<file path="src/rtl/demosaic_pkg.sv">
// Shared constants and FSM encoding for the demosaic frame-memory read-back path.
package demosaic_pkg;
  localparam int IMG_W      = 128;
  localparam int IMG_H      = 128;
  localparam int ADDR_W     = 14;
  localparam int COL_W      = 7;
  localparam int DATA_W     = 8;
  localparam int FIFO_DEPTH = 4;
  localparam logic [ADDR_W-1:0] LAST_ADDR = 14'd16383;

  typedef enum logic [1:0] {
    ST_IDLE   = 2'd0,
    ST_STREAM = 2'd1,
    ST_DRAIN  = 2'd2,
    ST_FINISH = 2'd3
  } state_t;
endpackage

</file>
<file path="src/rtl/pix_sync_fifo.sv">
// Small synchronous FIFO holding pixel words plus frame/line markers.
module pix_sync_fifo #(
  parameter int DEPTH = 4,
  parameter int WIDTH = 27
) (
  input  logic                         clk,
  input  logic                         reset,
  input  logic                         push,
  input  logic [WIDTH-1:0]             push_data,
  input  logic                         pop,
  output logic [WIDTH-1:0]             pop_data,
  output logic [$clog2(DEPTH+1)-1:0]   count,
  output logic                         empty
);
  localparam int PTR_W = (DEPTH > 1) ? $clog2(DEPTH) : 1;

  logic [WIDTH-1:0] mem [DEPTH];
  logic [PTR_W-1:0] wr_ptr, rd_ptr;
  logic             full, do_push, do_pop;

  function automatic logic [PTR_W-1:0] ptr_inc(input logic [PTR_W-1:0] p);
    return (p == PTR_W'(DEPTH - 1)) ? '0 : p + 1'b1;
  endfunction

  assign empty   = (count == '0);
  assign full    = (count == ($clog2(DEPTH+1))'(DEPTH));
  assign do_pop  = pop & ~empty;
  assign do_push = push & (~full | do_pop);

  // NOTE: storage has no reset; only pointers and count do, and the head is never read while empty.
  always_ff @(posedge clk) begin
    if (do_push) mem[wr_ptr] <= push_data;
  end

  always_ff @(posedge clk or negedge reset) begin
    if (!reset) begin
      wr_ptr <= '0;
      rd_ptr <= '0;
      count  <= '0;
    end else begin
      if (do_push) wr_ptr <= ptr_inc(wr_ptr);
      if (do_pop)  rd_ptr <= ptr_inc(rd_ptr);
      if (do_push && !do_pop)      count <= count + 1'b1;
      else if (do_pop && !do_push) count <= count - 1'b1;
    end
  end

  assign pop_data = mem[rd_ptr];
endmodule

</file>
<file path="src/rtl/rgb_frame_streamer.sv">
// Reads the R/G/B planes in raster order and streams {R,G,B} pixels with sof/eol/eof
// markers; reads are credit-limited so the output FIFO can never overflow.
module rgb_frame_streamer
  import demosaic_pkg::*;
#(
  parameter int ADDR_W     = demosaic_pkg::ADDR_W,
  parameter int COL_W      = demosaic_pkg::COL_W,
  parameter int DATA_W     = demosaic_pkg::DATA_W,
  parameter int FIFO_DEPTH = demosaic_pkg::FIFO_DEPTH
) (
  input  logic                clk,
  input  logic                reset,
  input  logic                start,
  output logic                rd_en,
  output logic [ADDR_W-1:0]   addr,
  input  logic [DATA_W-1:0]   rdata_r,
  input  logic [DATA_W-1:0]   rdata_g,
  input  logic [DATA_W-1:0]   rdata_b,
  output logic                out_valid,
  input  logic                out_ready,
  output logic [3*DATA_W-1:0] out_pixel,
  output logic                out_sof,
  output logic                out_eol,
  output logic                out_eof,
  output logic                busy,
  output logic                done
);
  localparam int WORD_W = 3 * DATA_W + 3;
  localparam int CNT_W  = $clog2(FIFO_DEPTH + 1);
  localparam logic [ADDR_W-1:0] FINAL_ADDR = '1;

  state_t              state, next_state;
  logic                issue, first_issue, busy_nxt, done_set, done_clr;
  logic                rd_en_d;
  logic [ADDR_W-1:0]   addr_d;
  logic [CNT_W-1:0]    fifo_count;
  logic                fifo_empty;
  logic [1:0]          inflight;
  logic [CNT_W:0]      credit_used;
  logic                credit_ok;
  logic [WORD_W-1:0]   push_word, head_word;

  // Reads on the bus this cycle plus reads whose data is being captured at this edge.
  assign inflight    = {1'b0, rd_en} + {1'b0, rd_en_d};
  assign credit_used = (CNT_W+1)'(fifo_count) + (CNT_W+1)'(inflight);
  assign credit_ok   = credit_used < (CNT_W+1)'(FIFO_DEPTH);

  always_ff @(posedge clk or negedge reset) begin
    if (!reset) state <= ST_IDLE;
    else        state <= next_state;
  end

  always_comb begin
    next_state = state;
    unique case (state)
      ST_IDLE:   if (start) next_state = ST_STREAM;
      ST_STREAM: if (credit_ok && addr == FINAL_ADDR - 1'b1) next_state = ST_DRAIN;
      ST_DRAIN:  if (fifo_empty && inflight == 2'd0) next_state = ST_FINISH;
      ST_FINISH: next_state = ST_IDLE;
    endcase
  end

  // NOTE: every signal driven here gets a default first, so no latch can be inferred.
  always_comb begin
    issue       = 1'b0;
    first_issue = 1'b0;
    done_set    = (state == ST_FINISH);
    done_clr    = 1'b0;
    busy_nxt    = (next_state == ST_STREAM) || (next_state == ST_DRAIN);
    unique case (state)
      ST_IDLE: if (start) begin
        issue       = 1'b1;
        first_issue = 1'b1;
        done_clr    = 1'b1;
      end
      ST_STREAM: issue = credit_ok;
      default: ;
    endcase
  end

  always_ff @(posedge clk or negedge reset) begin
    if (!reset) begin
      rd_en   <= 1'b0;
      addr    <= '0;
      rd_en_d <= 1'b0;
      addr_d  <= '0;
      busy    <= 1'b0;
      done    <= 1'b0;
    end else begin
      rd_en   <= issue;
      if (first_issue) addr <= '0;
      else if (issue)  addr <= addr + 1'b1;
      rd_en_d <= rd_en;
      addr_d  <= addr;
      busy    <= busy_nxt;
      if (done_clr)      done <= 1'b0;
      else if (done_set) done <= 1'b1;
    end
  end

  // Markers are decoded from the address whose data is arriving this cycle.
  assign push_word = {rdata_r, rdata_g, rdata_b,
                      addr_d == '0,
                      &addr_d[COL_W-1:0],
                      addr_d == FINAL_ADDR};

  pix_sync_fifo #(
    .DEPTH(FIFO_DEPTH),
    .WIDTH(WORD_W)
  ) u_fifo (
    .clk       (clk),
    .reset     (reset),
    .push      (rd_en_d),
    .push_data (push_word),
    .pop       (out_valid & out_ready),
    .pop_data  (head_word),
    .count     (fifo_count),
    .empty     (fifo_empty)
  );

  assign out_valid = ~fifo_empty;
  assign {out_pixel, out_sof, out_eol, out_eof} = out_valid ? head_word : '0;
endmodule
</file>
<file path="config.mk">
export PLATFORM = ihp-sg13g2
export DESIGN_NAME = rgb_frame_streamer
export DESIGN_NICKNAME = d
export VERILOG_FILES = /design/src/rtl/demosaic_pkg.sv /design/src/rtl/pix_sync_fifo.sv /design/src/rtl/rgb_frame_streamer.sv
export SDC_FILE = /design/constraint.sdc
export NUM_CORES = 1
export LEC_CHECK = 0
export ABC_AREA = 0
export BUFFER_PORTS_ARGS = -buffer_cell sg13g2_buf_2
export CAP_MARGIN = 20
export CELL_PAD_IN_SITES_DETAIL_PLACEMENT = 0
export CELL_PAD_IN_SITES_GLOBAL_PLACEMENT = 1
export CORE_MARGIN = 20
export CORE_UTILIZATION = 40
export DETAILED_ROUTE_END_ITERATION = 7
export HOLD_SLACK_MARGIN = 0.06
export PLACE_DENSITY_LB_ADDON = 0.3
export SYNTH_ARGS = -nofsm -noshare
export SYNTH_HDL_FRONTEND = slang
export SYNTH_SLANG_ARGS = --single-unit
</file>
<file path="constraint.sdc">
create_clock -name clk -period 3.45 [get_ports clk]
set_clock_uncertainty 0.15 [all_clocks]
set_input_delay 0.69 -clock clk [delete_from_list [all_inputs] [get_ports clk]]
set_output_delay 0.69 -clock clk [all_outputs]
set_load 0.005 [all_outputs]
</file>
==> results.md, run 1 <==
- The quantity of hold-fixing buffers added after cts is 0.
- In this run the number of H-tree levels came out at 5.
- The post-DP HPWL is ~15 mm.
- In this design, the stage delay of the slowest critical-path cell is 0.34 ns.
- Summed over all failing endpoints, the final setup total negative slack is 0 ns.
- The Metal4 wire length is between 200 and 300 um.
- Setup violations remaining at the end of the flow were counted as 0.
- Summed over all layers, the routed wires come to a little over 20 mm.
- The number of antenna diodes in the final layout is 0.
- The leading cell type in the layout, fill and taps excluded is dfrbpq_1.
- After detailed routing, the number of vias per cell comes to 5.61.
- The final RePlAce weighted congestion is roughly 0.50.
- The flow ran to the end, but the final reports show violations.
- The element type at the critical path end is an output port.
- Dividing the detail-routed wire length by the instance count gives around 28 um.
- The number of sinks handled by clock tree synthesis is approximately 150.
- Counting the buffers created by CTS gives between 40 and 50.
- The class of the most critical setup path is flop to output port.
- The die boundary height is 217 um.
- The library cell appearing most often on the critical path is buf_1.
- The highest metal layer carrying signal wires in the routed design is Metal4.
- Timing would allow up to 386 MHz.
- The DRC marker count from the first detailed-route iteration is ~170.
- The post-route netlist has 17.8% of its cells at a drive strength greater than 1.
- The number of cells after detailed placement is ~670.
- The number of warnings reported in the yosys synthesis log is 1.
- Entering global routing, the biggest net connects 17 pins.
- TritonCTS built the clock tree.
- The final reports fail on fanout limit.
- The worst setup path is launched from a flop.
- The total of cells resized after clock tree synthesis is 0.
- For this run, the number of standard cells in the final layout without fillers is approximately 730.
- The average instance in the mapped netlist occupies 25.9 um^2.
- The max-fanout violation count is 1.
- Data on the critical path arrives at its endpoint at between 1.5 and 2 ns.
- Along the worst path, the maximum fanout reaches 7.
- Summed over all layers, the global routing overflow is 0.
- The total Metal3 wirelength after detailed routing is 9.53 mm.
- The boundary pin count is 73.
- In this run the cell area of the synthesized design comes to approximately 0.013 mm^2.
- The largest area contributor in the netlist is dfrbpq_1.
- The synthesized netlist contains 34 unique library cells.
- The total global routing track utilization is approximately 6%.
- The tool flagged a number of max-cap violations equal to 0.
- Walking the worst path, the cells encountered are buf_1, buf_1, mux4_1, nor2b_1, buf_2.
- The worst voltage drop across the vdd grid is about 0.0026 V.
- The hold violation count in the final report is 0.
- The number of design rule violations left after detail routing is 0.
- Setup repair after global routing left no endpoint under its margin.
- After detailed routing, the wire length on Metal2 is roughly 11 mm.
- The worst pin sits at a relative slew slack of approximately four fifths.
- The net count of the finished layout is 750.
- The multi-input combinational cell area is 0.00466 mm^2.
- The top cell types in the final layout, fill and taps aside, are 149 x dfrbpq_1, 120 x mux2_1, 108 x tiehi.
- In the synthesized netlist, the number of instances is between 400 and 500.
- After synthesis, the cell types taking the most area are dfrbpq_1 58%, mux2_1 17%, mux4_1 8.2%, nor2b_1 2.9%, buf_8 2.6%.
- The residual antenna-violating net count after detailed routing is 0.
- For this design, the slowest cell found on the critical path is buf_1.
- The static leakage power is 1080 nW.
- The time the worst path needs with I/O delays and setup is between 2 and 3 ns.
- CTS placed an instance of buf_8 at the clock tree root.
- Across the whole layout, storage elements account for 0.00730 mm^2.
- The placeable core region is 0.0308 mm^2.
- STA puts the critical path data required time at about 2.6 ns.
- The number of rows created at floorplan is 46.
- The longest clock path from root to sink contains 3 buffers.
- The via count of the first global-routing pass is approximately 4.7k.
- The count of input and output buffers is 72.
- The via count of the routed design is 4099.
- The initial utilization of the core area, before any placement, comes to between 40% and 50%.
- The portion of the post-synthesis area used by sequential elements is between 50% and 60%.
- After clock tree synthesis, the clock-pin slew on the worst setup and hold paths is roughly 0.020 ns.
- Compared with the post-synthesis result, the final layout area differs by 21.4%.
- The global-route wire length before repair is ~32 mm.
- For this run, the leading register cell type out of synthesis is dfrbpq_1.
- Measured along the x axis, the die boundary spans 217 um.
- The tap cell count is 0.
- In this run the worst hold path is classified as flop to flop.
- The final number of max-transition violations was 0.
- The post-CTS setup buffer count is 0.
- The final critical path takes up 75.2% of the cycle.
- The clock network latency to the later pin of the worst-skew pair is about 0.37 ns.
- The power per unit of standard cell area is about 500 mW/mm^2.
- The number of antenna violations at the first check in global routing is 0.
- The area enclosed by the die boundary is roughly 0.047 mm^2.
- In this run the biggest area consumer among cell types represents between 50% and 60% of the synthesized area.
- The pin slew with the least headroom to its limit is between 0.4 and 0.5 ns.
- For this run, the detailed router's first-pass iteration total came to 4.
- The post-synthesis register bit count is 149.
- After filler insertion, the fill cell instance count of the layout stands at about 1.7k.
## path summary, 6_finish.rpt
| kind | from | to | slack [ns] | depth (start not counted) |
|---|---|---|---|---|
| max in group asynchronous | reset | addr_d[9] | 2.21 | 3 |
| setup reg to reg | u_fifo.count[0] | u_fifo.mem[0][1] | 1.73 | 5 |
| hold / removal | addr[7] | addr_d[7] | 0.08 | 0 |
| setup / recovery | u_fifo.rd_ptr[0] | out_eof | 0.86 | 5 |
| hold reg to reg | addr[7] | addr_d[7] | 0.08 | 0 |
| min in group asynchronous | reset | addr[4] | 0.43 | 1 |
## final cells by class
class,count,area share (%)
clock inverter,11,0.392
tie,108,5.13
sequential,149,47.8
timing repair buffer,111,6.13
clock buffer,49,9.84
multi-input combinational,295,30.5
inverter,8,0.285
## through the flow
step	total power [mW]	hold slack, ns	cell area (um^2)	util [%]	worst slack (ns)
after global placement	5.67	0.0791	13700	44.6	1.19
after global routing	8.00	0.0971	15300	49.6	0.698
after CTS	7.72	0.0829	15300	49.6	0.802
after detailed placement	5.71	0.0854	13700	44.6	1.14
final	7.63	0.0812	15300	49.6	0.857
after floorplan	5.21	0.0680	13400	-	1.79
## Yosys cell counts, types with 5 or more instances
| library cell | number |
|---|---|
| dfrbpq_1 | 149 |
| mux2_1 | 120 |
| nor2b_1 | 40 |
| mux4_1 | 27 |
| nor2_1 | 22 |
| buf_8 | 14 |
| nand3_1 | 11 |
| a21oi_1 | 10 |
| o21ai_1 | 9 |
| buf_2 | 8 |
| buf_4 | 8 |
| inv_1 | 8 |
| nor4_1 | 7 |
| nand4_1 | 6 |
| and4_1 | 5 |
| nand2_1 | 5 |
## logic make-up after synthesis
logic type / share of synthesized area [%]
compound gates: 2.12
xor+xnor: 0.461
buf+inv: 4.94
flops: 58.0
mux: 25.5
other cells: 0.0577
simple gates: 8.95
## critical path, delay by kind of cell (launching register included)
kind                   cells  cell delay [ns]
buffers and inverters      3             0.66
muxes                      1             0.33
DFF                        1             0.32
and+or+nand+nor            1             0.08
## per-layer routing
layer	vias up	global-route usage (%)
Metal4	0	0.213
Metal2	1790	13.9
Metal1	2274	-
Metal5	-	0
Metal3	35	9.97
## sequential cells by signal, summed over array words and instances, names as in the netlist
signal	flops
u_fifo.mem	108
addr	14
addr_d	14
u_fifo.count	3
state	2
u_fifo.rd_ptr	2
u_fifo.wr_ptr	2
busy	1
done	1
rd_en	1
rd_en_d	1
## where the power goes
| group | switching [mW] | internal, mW |
|---|---|---|
| combinational | 0.759 | 1.28 |
| sequential | 0.295 | 3.32 |
| clock | 0.597 | 1.38 |
| total | 1.65 | 5.98 |
No activity file was read; power rests on OpenSTA's default activity.
==> run 2, diff against run 1 <==
Clock period 3.45 ns to 2.15 ns, I/O delays scaled along.
==> run 2 against run 1 <==
Compared with the run above: the flow still finishes with violations (fanout limit); global-route usage grew 0.053 points; critical path type unchanged; via count grew 3.1%; cell count grew 0.96%; critical endpoint is now out_pixel[23]; first-iteration DRC count shrank 17%; sequential power grew 60%; count of clock-buffer cells in the layout is the same; die area is the same; flip-flop and latch count is the same; register-to-register slack lost 1.1 ns; highest routed layer unchanged.
==> results.md, run 2 (synthesis gave the netlist of run 1 again) <==
- The count of input and output buffers is 72 (unchanged).
- The power per unit of standard cell area is 799 mW/mm^2 (+60%).
- The maximum fanout encountered on the critical timing path was 8 (+1).
- The checks that failed: fanout limit.
- The class of the most critical setup path is flop to output port.
- The portion of the clock cycle consumed by the worst path in the final layout is 94.8%.
- The clock root buffer is buf_8.
- The final RePlAce weighted congestion is 0.504 (-0.12%).
- The combinational share of power is 27.3% (+0.6 points).
- The switching part of the total power came to 21.6% (-0.067 points).
- The via count of the routed design is 4227 (+3.1%).
- The die boundary height is 217 um (unchanged).
- The number of antenna violations at the first check in global routing was 0 (unchanged).
- The setup TNS came to 0 ns (unchanged).
- The data arrival time of the critical path is 1.46 ns (-0.29 ns).
- The critical path goes through buf_4, buf_4, mux4_1, nor2b_1, buf_2.
- The static leakage power came to 1080 nW (-0.69%).
- The pin slew with the least headroom to its limit was 0.463 ns (+0.000155 ns).
- The element type at the critical path end is an output port.
- The number of rows created at floorplan came to 46 (unchanged).
- The largest incremental delay on the critical path is 0.27 ns (-0.07 ns).
- The wire length after detailed routing was 20.7 mm (+0.15%).
- The cell-internal power is 9.65 mW (+62%).
- The via density per instance was 5.73 (+2.1%).
- The number of levels in the clock H-tree is 5 (unchanged).
- The placeable core region is 0.0308 mm^2 (unchanged).
- The library cell appearing most often on the critical path is buf_4.
- The boundary pin count was 73 (unchanged).
- Setup repair after global routing left no endpoint under its margin.
- The max-fanout violation count came to 1 (unchanged).
- The quantity of hold-fixing buffers added after cts is 0 (unchanged).
- In the layout the commonest cells are 149 x dfrbpq_1, 120 x mux2_1, 108 x tiehi.
- The post-layout net count came to 757 (+0.93%).
- The leftover overflow at the end of global routing is 0 (unchanged).
- The data required time at the worst endpoint is 1.57 ns (-1.04 ns).
- The top cell family by delay on the critical path is buffers and inverters.
- The largest net degree at the start of global routing was 17 (unchanged).
- The number of design rule violations left after detail routing is 0 (unchanged).
- The total global routing track utilization is 5.97% (+0.053 points).
- The width of the chip is 217 um (unchanged).
- The number of maximum-capacitance violations is 0 (unchanged).
- The share of post-route cells with drive strength above 1 is 19.9% (+2.1 points).
- The largest registers in the layout are u_fifo.mem: 108 flops, addr: 14 flops, addr_d: 14 flops.
- The area enclosed by the die boundary is 0.0473 mm^2 (unchanged).
- The clock group share of total power is 25.8% (-0.2 points).
- The final number of max-transition violations is 0 (unchanged).
- The net switching power of the design came to 2.65 mW (+61%).
- The tightest min-delay check is of the flop to flop type.
- The post-placement setup slack was 0.289 ns (-0.852 ns).
- The number of clock buffers inserted by TritonCTS is 49 (unchanged).
- The number of sinks handled by clock tree synthesis is 149 (unchanged).
- The register share of total power is 47.0% (-0.3 points).
- The count of buffer and inverter cells on the critical path is 3 (unchanged).
- The hold violation count in the final report is 0 (unchanged).
- The total of cells resized after clock tree synthesis is 0 (unchanged).
- The register with the most flip-flops in the final layout is u_fifo.mem.
- The residual antenna-violating net count after detailed routing is 0 (unchanged).
- The global-route wire length before repair was 32.5 mm (+1.9%).
- The clock network latency to the later pin of the worst-skew pair is 0.37 ns (about the same).
- The initial standard-cell utilization of the core came to 40.9% (unchanged).
- The number of buffers between clock root and the deepest sink came to 3 (unchanged).
- The post-layout total power is 12.3 mW (+61%).
- The detailed-router iteration count before antenna repair is 4 (unchanged).
- The routed length per placed instance is 28.0 um (-0.80%).
- The worst voltage drop across the vdd grid is 0.00534 V (+100%).
- The number of setup violations in the final report is 0 (unchanged).
- The time the worst path needs with I/O delays and setup is between 2 and 2.5 ns.
- The tap cell count is 0 (unchanged).
- STA classifies the critical path startpoint as a flop.
- The leading cell type in the layout, fill and taps excluded is dfrbpq_1.
- The post-DP HPWL was 15.4 mm (+1.3%).
- The clock slew at the register clock pins of the worst setup and hold paths is 0.02 ns (about the same).
- The utilization of the core after routing is 50.0% (+0.42 points).
- TritonCTS built the clock tree.
- The worst-case setup margin in the final layout is 0.111 ns (-0.746 ns).
- The via count of the first global-routing pass is 4804 (+3.1%).
- The post-CTS setup buffer count is 0 (unchanged).
- The fill cell instance count of the final layout is 1668 (+0.48%).
- The flow ran to the end, but the final reports show violations.
- The remaining max-slew budget at the tightest pin is 81.5% (about the same).
- Compared with the post-synthesis result, the final layout area differs by 22.5%.
- The DRC marker count from the first detailed-route iteration is 139 (-17%).
- The number of inserted diodes is 0 (unchanged).
- Among all stages on the critical path, the largest delay is contributed by dfrbpq_1.
- Derived from the worst setup path, the maximum achievable clock frequency is about 490 MHz.
- The number of flip-flops in the largest register is 108 (unchanged).
## run 2: changes by cell type in the layout (fill, tap and decap cells not counted), sizes merged
cell  before  now
buf      160  167
## run 2: power groups by stage
stage                     Combinational, mW  Sequential, mW  Clock, mW
after floorplan                        2.74            5.62          0
after global placement                 3.37            5.80          0
after detailed placement               3.42            5.82          0
after CTS                              3.44            5.80       3.22
after global routing                   3.68            5.87       3.35
final                                  3.36            5.78       3.17
## run 2: final timing paths
kind                                        from                to  slack, ns  cells after the start
max in group asynchronous                  reset         addr_d[3]       1.22                      3
worst max register to register   u_fifo.count[0]  u_fifo.mem[3][7]       0.62                      5
worst min register to register           addr[7]         addr_d[7]       0.08                      0
worst min-delay path                     addr[7]         addr_d[7]       0.08                      0
worst max-delay path            u_fifo.rd_ptr[0]     out_pixel[23]       0.11                      5
min in group asynchronous                  reset          addr[11]       0.13                      1
## run 2: final cells by class
class	count	area, um^2	area share [%]
clock buffer	49	1500	9.76
clock inverter	11	59.9	0.388
inverter	8	43.5	0.283
multi-input combinational	295	4660	30.2
sequential	149	7300	47.4
tie	108	784	5.09
timing repair buffer	118	1070	6.91
## run 2: metal layers
layer	wire length, um	share of wire (%)	GRT usage, %	vias up
Metal5	0	0	0	-
Metal3	9630	47	10.2	25
Metal1	-	-	-	2288
Metal2	10900	53	14.0	1914
Metal4	162	0.78	0.102	0
## run 2: worst reg2reg max path, stage delays in order (launching register included)
cell      delay, ns
dfrbpq_1       0.26
nor2_1         0.09
a21oi_2        0.09
nand3_1        0.41
buf_2          0.26
mux2_1         0.16
## run 2: per-stage QoR
stage	hold WS, ns	cell area [um^2]	cells
final	0.0795	15400	738
after global placement	0.0751	13800	678
after global routing	0.0745	15400	738
after detailed placement	0.0776	13800	678
after CTS	0.0844	15400	738
after floorplan	0.0680	13400	593
==> run 3, diff against run 2 <==
Settings changed: CORE_UTILIZATION 40 to 45.
==> run 3 against run 2 <==
Compared with the run above: the run still ends with fanout limit unresolved; clock power barely moved; non-clock buffer count fell by 5; cell count fell by 0.68%; worst hold slack improved by 0.013 ns; global-route usage rose by 0.69 points; sequential share of layout area rose by 0.31 points; die area fell by 9.1%; critical path depth fell by 1; core utilization rose by 6.4 points; combinational power fell by 1%; critical endpoint is now out_pixel[21]; largest cell class unchanged; largest power group unchanged.
==> results.md, run 3 (synthesis gave the netlist of run 1 again) <==
- The run finished, with violations left.
- The checks that failed: fanout limit.
- The largest registers in the layout are u_fifo.mem: 108 flops, addr: 14 flops, addr_d: 14 flops.
- The number of flip-flops in the largest register is 108 (unchanged).
- The boundary pin count is 73 (unchanged).
- The final standard cell count with taps included and fillers excluded is 733 (-0.68%).
- The via count of the routed design is 4181 (-1.1%).
- The final RePlAce weighted congestion is 0.497 (-1.2%).
- The post-DP HPWL is 15.4 mm (-0.15%).
- The total of cells resized after clock tree synthesis came to 0 (unchanged).
- The peak-usage layer in the global routing report is Metal2.
- The die boundary height is 207 um (-4.7%).
- The number of buffers between clock root and the deepest sink came to 3 (unchanged).
- The largest incremental delay on the critical path was 0.30 ns (+0.03 ns).
- The largest individual stage delay along the critical path comes from the cell dfrbpq_1.
- The cell-internal power is 9.60 mW (-0.55%).
- The Metal3 track demand over resource is 11.1% (+0.95 points).
- The number of antenna violations at the first check in global routing is 0 (unchanged).
- The number of maximum-capacitance violations is 0 (unchanged).
- The data required time at the worst endpoint is 1.57 ns (about the same).
- The final number of max-transition violations is 0 (unchanged).
- The signal on the critical path passes through buf_1, mux4_1, nor2b_1, buf_2.
- The share of post-route cells with drive strength above 1 was 18.8% (-1.1 points).
- The portion of the clock cycle consumed by the worst path in the final layout came to 94.1% (-0.72 points).
- The worst voltage drop across the vdd grid is 0.0130 V (+140%).
- The library cell used most frequently in the layout, excluding fill and tap cells, is dfrbpq_1.
- The critical path is of the flop to output port type.
- The remaining max-slew budget at the tightest pin is 84.4% (+2.9 points).
- The clock slew at the register clock pins of the worst setup and hold paths is 0.02 ns (about the same).
- The largest net degree at the start of global routing is 17 (unchanged).
- The area of placed instances is 0.0137 mm^2 (-0.73%).
- The root buffer cell chosen for the clock tree is buf_8.
- The global-route track usage on Metal4 is 0% (-0.10 points).
- The number of inserted diodes is 0 (unchanged).
- The width of the chip is 207 um (-4.7%).
- The leftover overflow at the end of global routing was 0 (unchanged).
- The detailed-router iteration count before antenna repair was 4 (unchanged).
- The number of cells after detailed placement is 673 (-0.74%).
- The residual antenna-violating net count after detailed routing was 0 (unchanged).
- The global-route wire length before repair is 32.4 mm (-0.55%).
- The total global routing track utilization is 6.66% (+0.69 points).
- The count of input and output buffers is 72 (unchanged).
- The combinational share of power is 26.9% (-0.4 points).
- The worst hold-check slack is 0.0921 ns (+0.0126 ns).
- Setup repair after global routing left no endpoint under its margin.
- The clock network latency to the later pin of the worst-skew pair came to 0.37 ns (about the same).
- The DRC marker count from the first detailed-route iteration is 138 (-0.72%).
- The startpoint class of the critical path is a flop.
- The initial standard-cell utilization of the core is 46.4% (+5.5 points).
- The post-route cell area came to 0.0153 mm^2 (-0.65%).
- The maximum fanout encountered on the critical timing path came to 6 (-2).
- The area enclosed by the die boundary came to 0.0429 mm^2 (-9.1%).
- The net switching power of the design is 2.69 mW (+1.2%).
- The via count of the first global-routing pass is 4647 (-3.3%).
- The pin slew with the least headroom to its limit was 0.391 ns (-0.0726 ns).
- The post-layout net count is 752 (-0.66%).
- The number of rows created at floorplan is 43 (-6.5%).
- The quantity of hold-fixing buffers added after cts is 0 (unchanged).
- The number of sinks handled by clock tree synthesis is 149 (unchanged).
- The power per unit of standard cell area came to 802 mW/mm^2 (+0.47%).
- The worst setup slack for register-to-register paths came to 0.39 ns (-0.23 ns).
- The number of clock buffers inserted by TritonCTS came to 49 (unchanged).
- Leaving out fill and tap cells, the most frequent cells in the layout are 149 x dfrbpq_1, 120 x mux2_1, 108 x tiehi.
- The maximum achievable frequency was 494 MHz (+0.76%).
- The tap cell count is 0 (unchanged).
- The wire length after detailed routing is 20.8 mm (+0.69%).
- The data arrival time of the critical path is 1.44 ns (-0.02 ns).
- The hold violation count in the final report is 0 (unchanged).
- The element type at the critical path end is an output port.
- The max-fanout violation count was 1 (unchanged).
- The utilization of the core after routing is 56.4% (+6.4 points).
- The switching part of the total power came to 21.9% (+0.29 points).
- The number of levels in the clock H-tree is 5 (unchanged).
- The clock group share of total power is 25.9% (about the same).
- TritonCTS built the clock tree.
- The number of setup violations in the final report is 0 (unchanged).
- The routed length per placed instance is 28.4 um (+1.4%).
- The path class of the lowest-slack min-delay path is flop to flop.
- The setup TNS was 0 ns (unchanged).
- The layout-stage area growth over the synthesis result is 21.7%.
- The Metal2 layer usage reported by global route is 16.0% (+2.0 points).
- The post-CTS setup buffer count was 0 (unchanged).
- The static leakage power is 846 nW (-21%).
- The time the worst path needs with I/O delays and setup was 2.02 ns (-0.0154 ns).
- The number of design rule violations left after detail routing was 0 (unchanged).
- The register share of total power was 47.2% (+0.2 points).
- Ranked by flip-flop count, first place goes to u_fifo.mem.
- The placeable core region is 0.0272 mm^2 (-12%).
- The via density per instance is 5.70 (-0.41%).
## run 3: cell count changes in the layout (fill, tap and decap cells not counted)
cell / delta
buf_1: +4
buf_2: -2
buf_4: -6
buf_8: -1
## run 3: final timing paths
path / start / end / cells past startpoint
max: u_fifo.rd_ptr[0] / out_pixel[21] / 4
min reg2reg: addr[7] / addr_d[7] / 0
min in group asynchronous: reset / addr[4] / 1
max reg2reg: u_fifo.count[2] / u_fifo.mem[3][18] / 7
min: addr[7] / addr_d[7] / 0
max in group asynchronous: reset / u_fifo.rd_ptr[1] / 3
## run 3: final cells by class
| type | count | area [um^2] |
|---|---|---|
| multi-input combinational | 295 | 4660 |
| clock inverter | 11 | 59.9 |
| timing repair buffer | 113 | 965 |
| inverter | 8 | 43.5 |
| fill | 1415 | 11800 |
| clock buffer | 49 | 1500 |
| sequential | 149 | 7300 |
| tie | 108 | 784 |
## run 3: through the flow
step | setup WS [ns] | power (mW)
2_1_floorplan | 0.746 | 8.36
3_3_place_gp | 0.300 | 9.10
3_5_place_dp | 0.277 | 9.18
4_1_cts | 0.0945 | 12.4
5_1_grt | 0.0354 | 12.9
6_report | 0.127 | 12.3
## run 3: power by group through the flow
stage	clock network, mW	registers (mW)	logic, mW
finish	3.18	5.80	3.31
global route	3.35	5.90	3.61
CTS	3.22	5.81	3.37
detailed placement	0	5.84	3.35
global placement	0	5.80	3.30
floorplan	0	5.62	2.74
## run 3: metal layers
metal | wire [um] | up-vias
Metal3 | 9480 | 36
Metal1 | - | 2290
Metal4 | 145 | 2
Metal2 | 11200 | 1853
Metal5 | 7 | -
## run 3: critical path, delay by kind of cell, from the launching register on
kind	cells	cell delay, ns
buffers and inverters	2	0.39
flip-flops	1	0.30
multiplexers	1	0.30
AND/OR/NAND/NOR	1	0.09
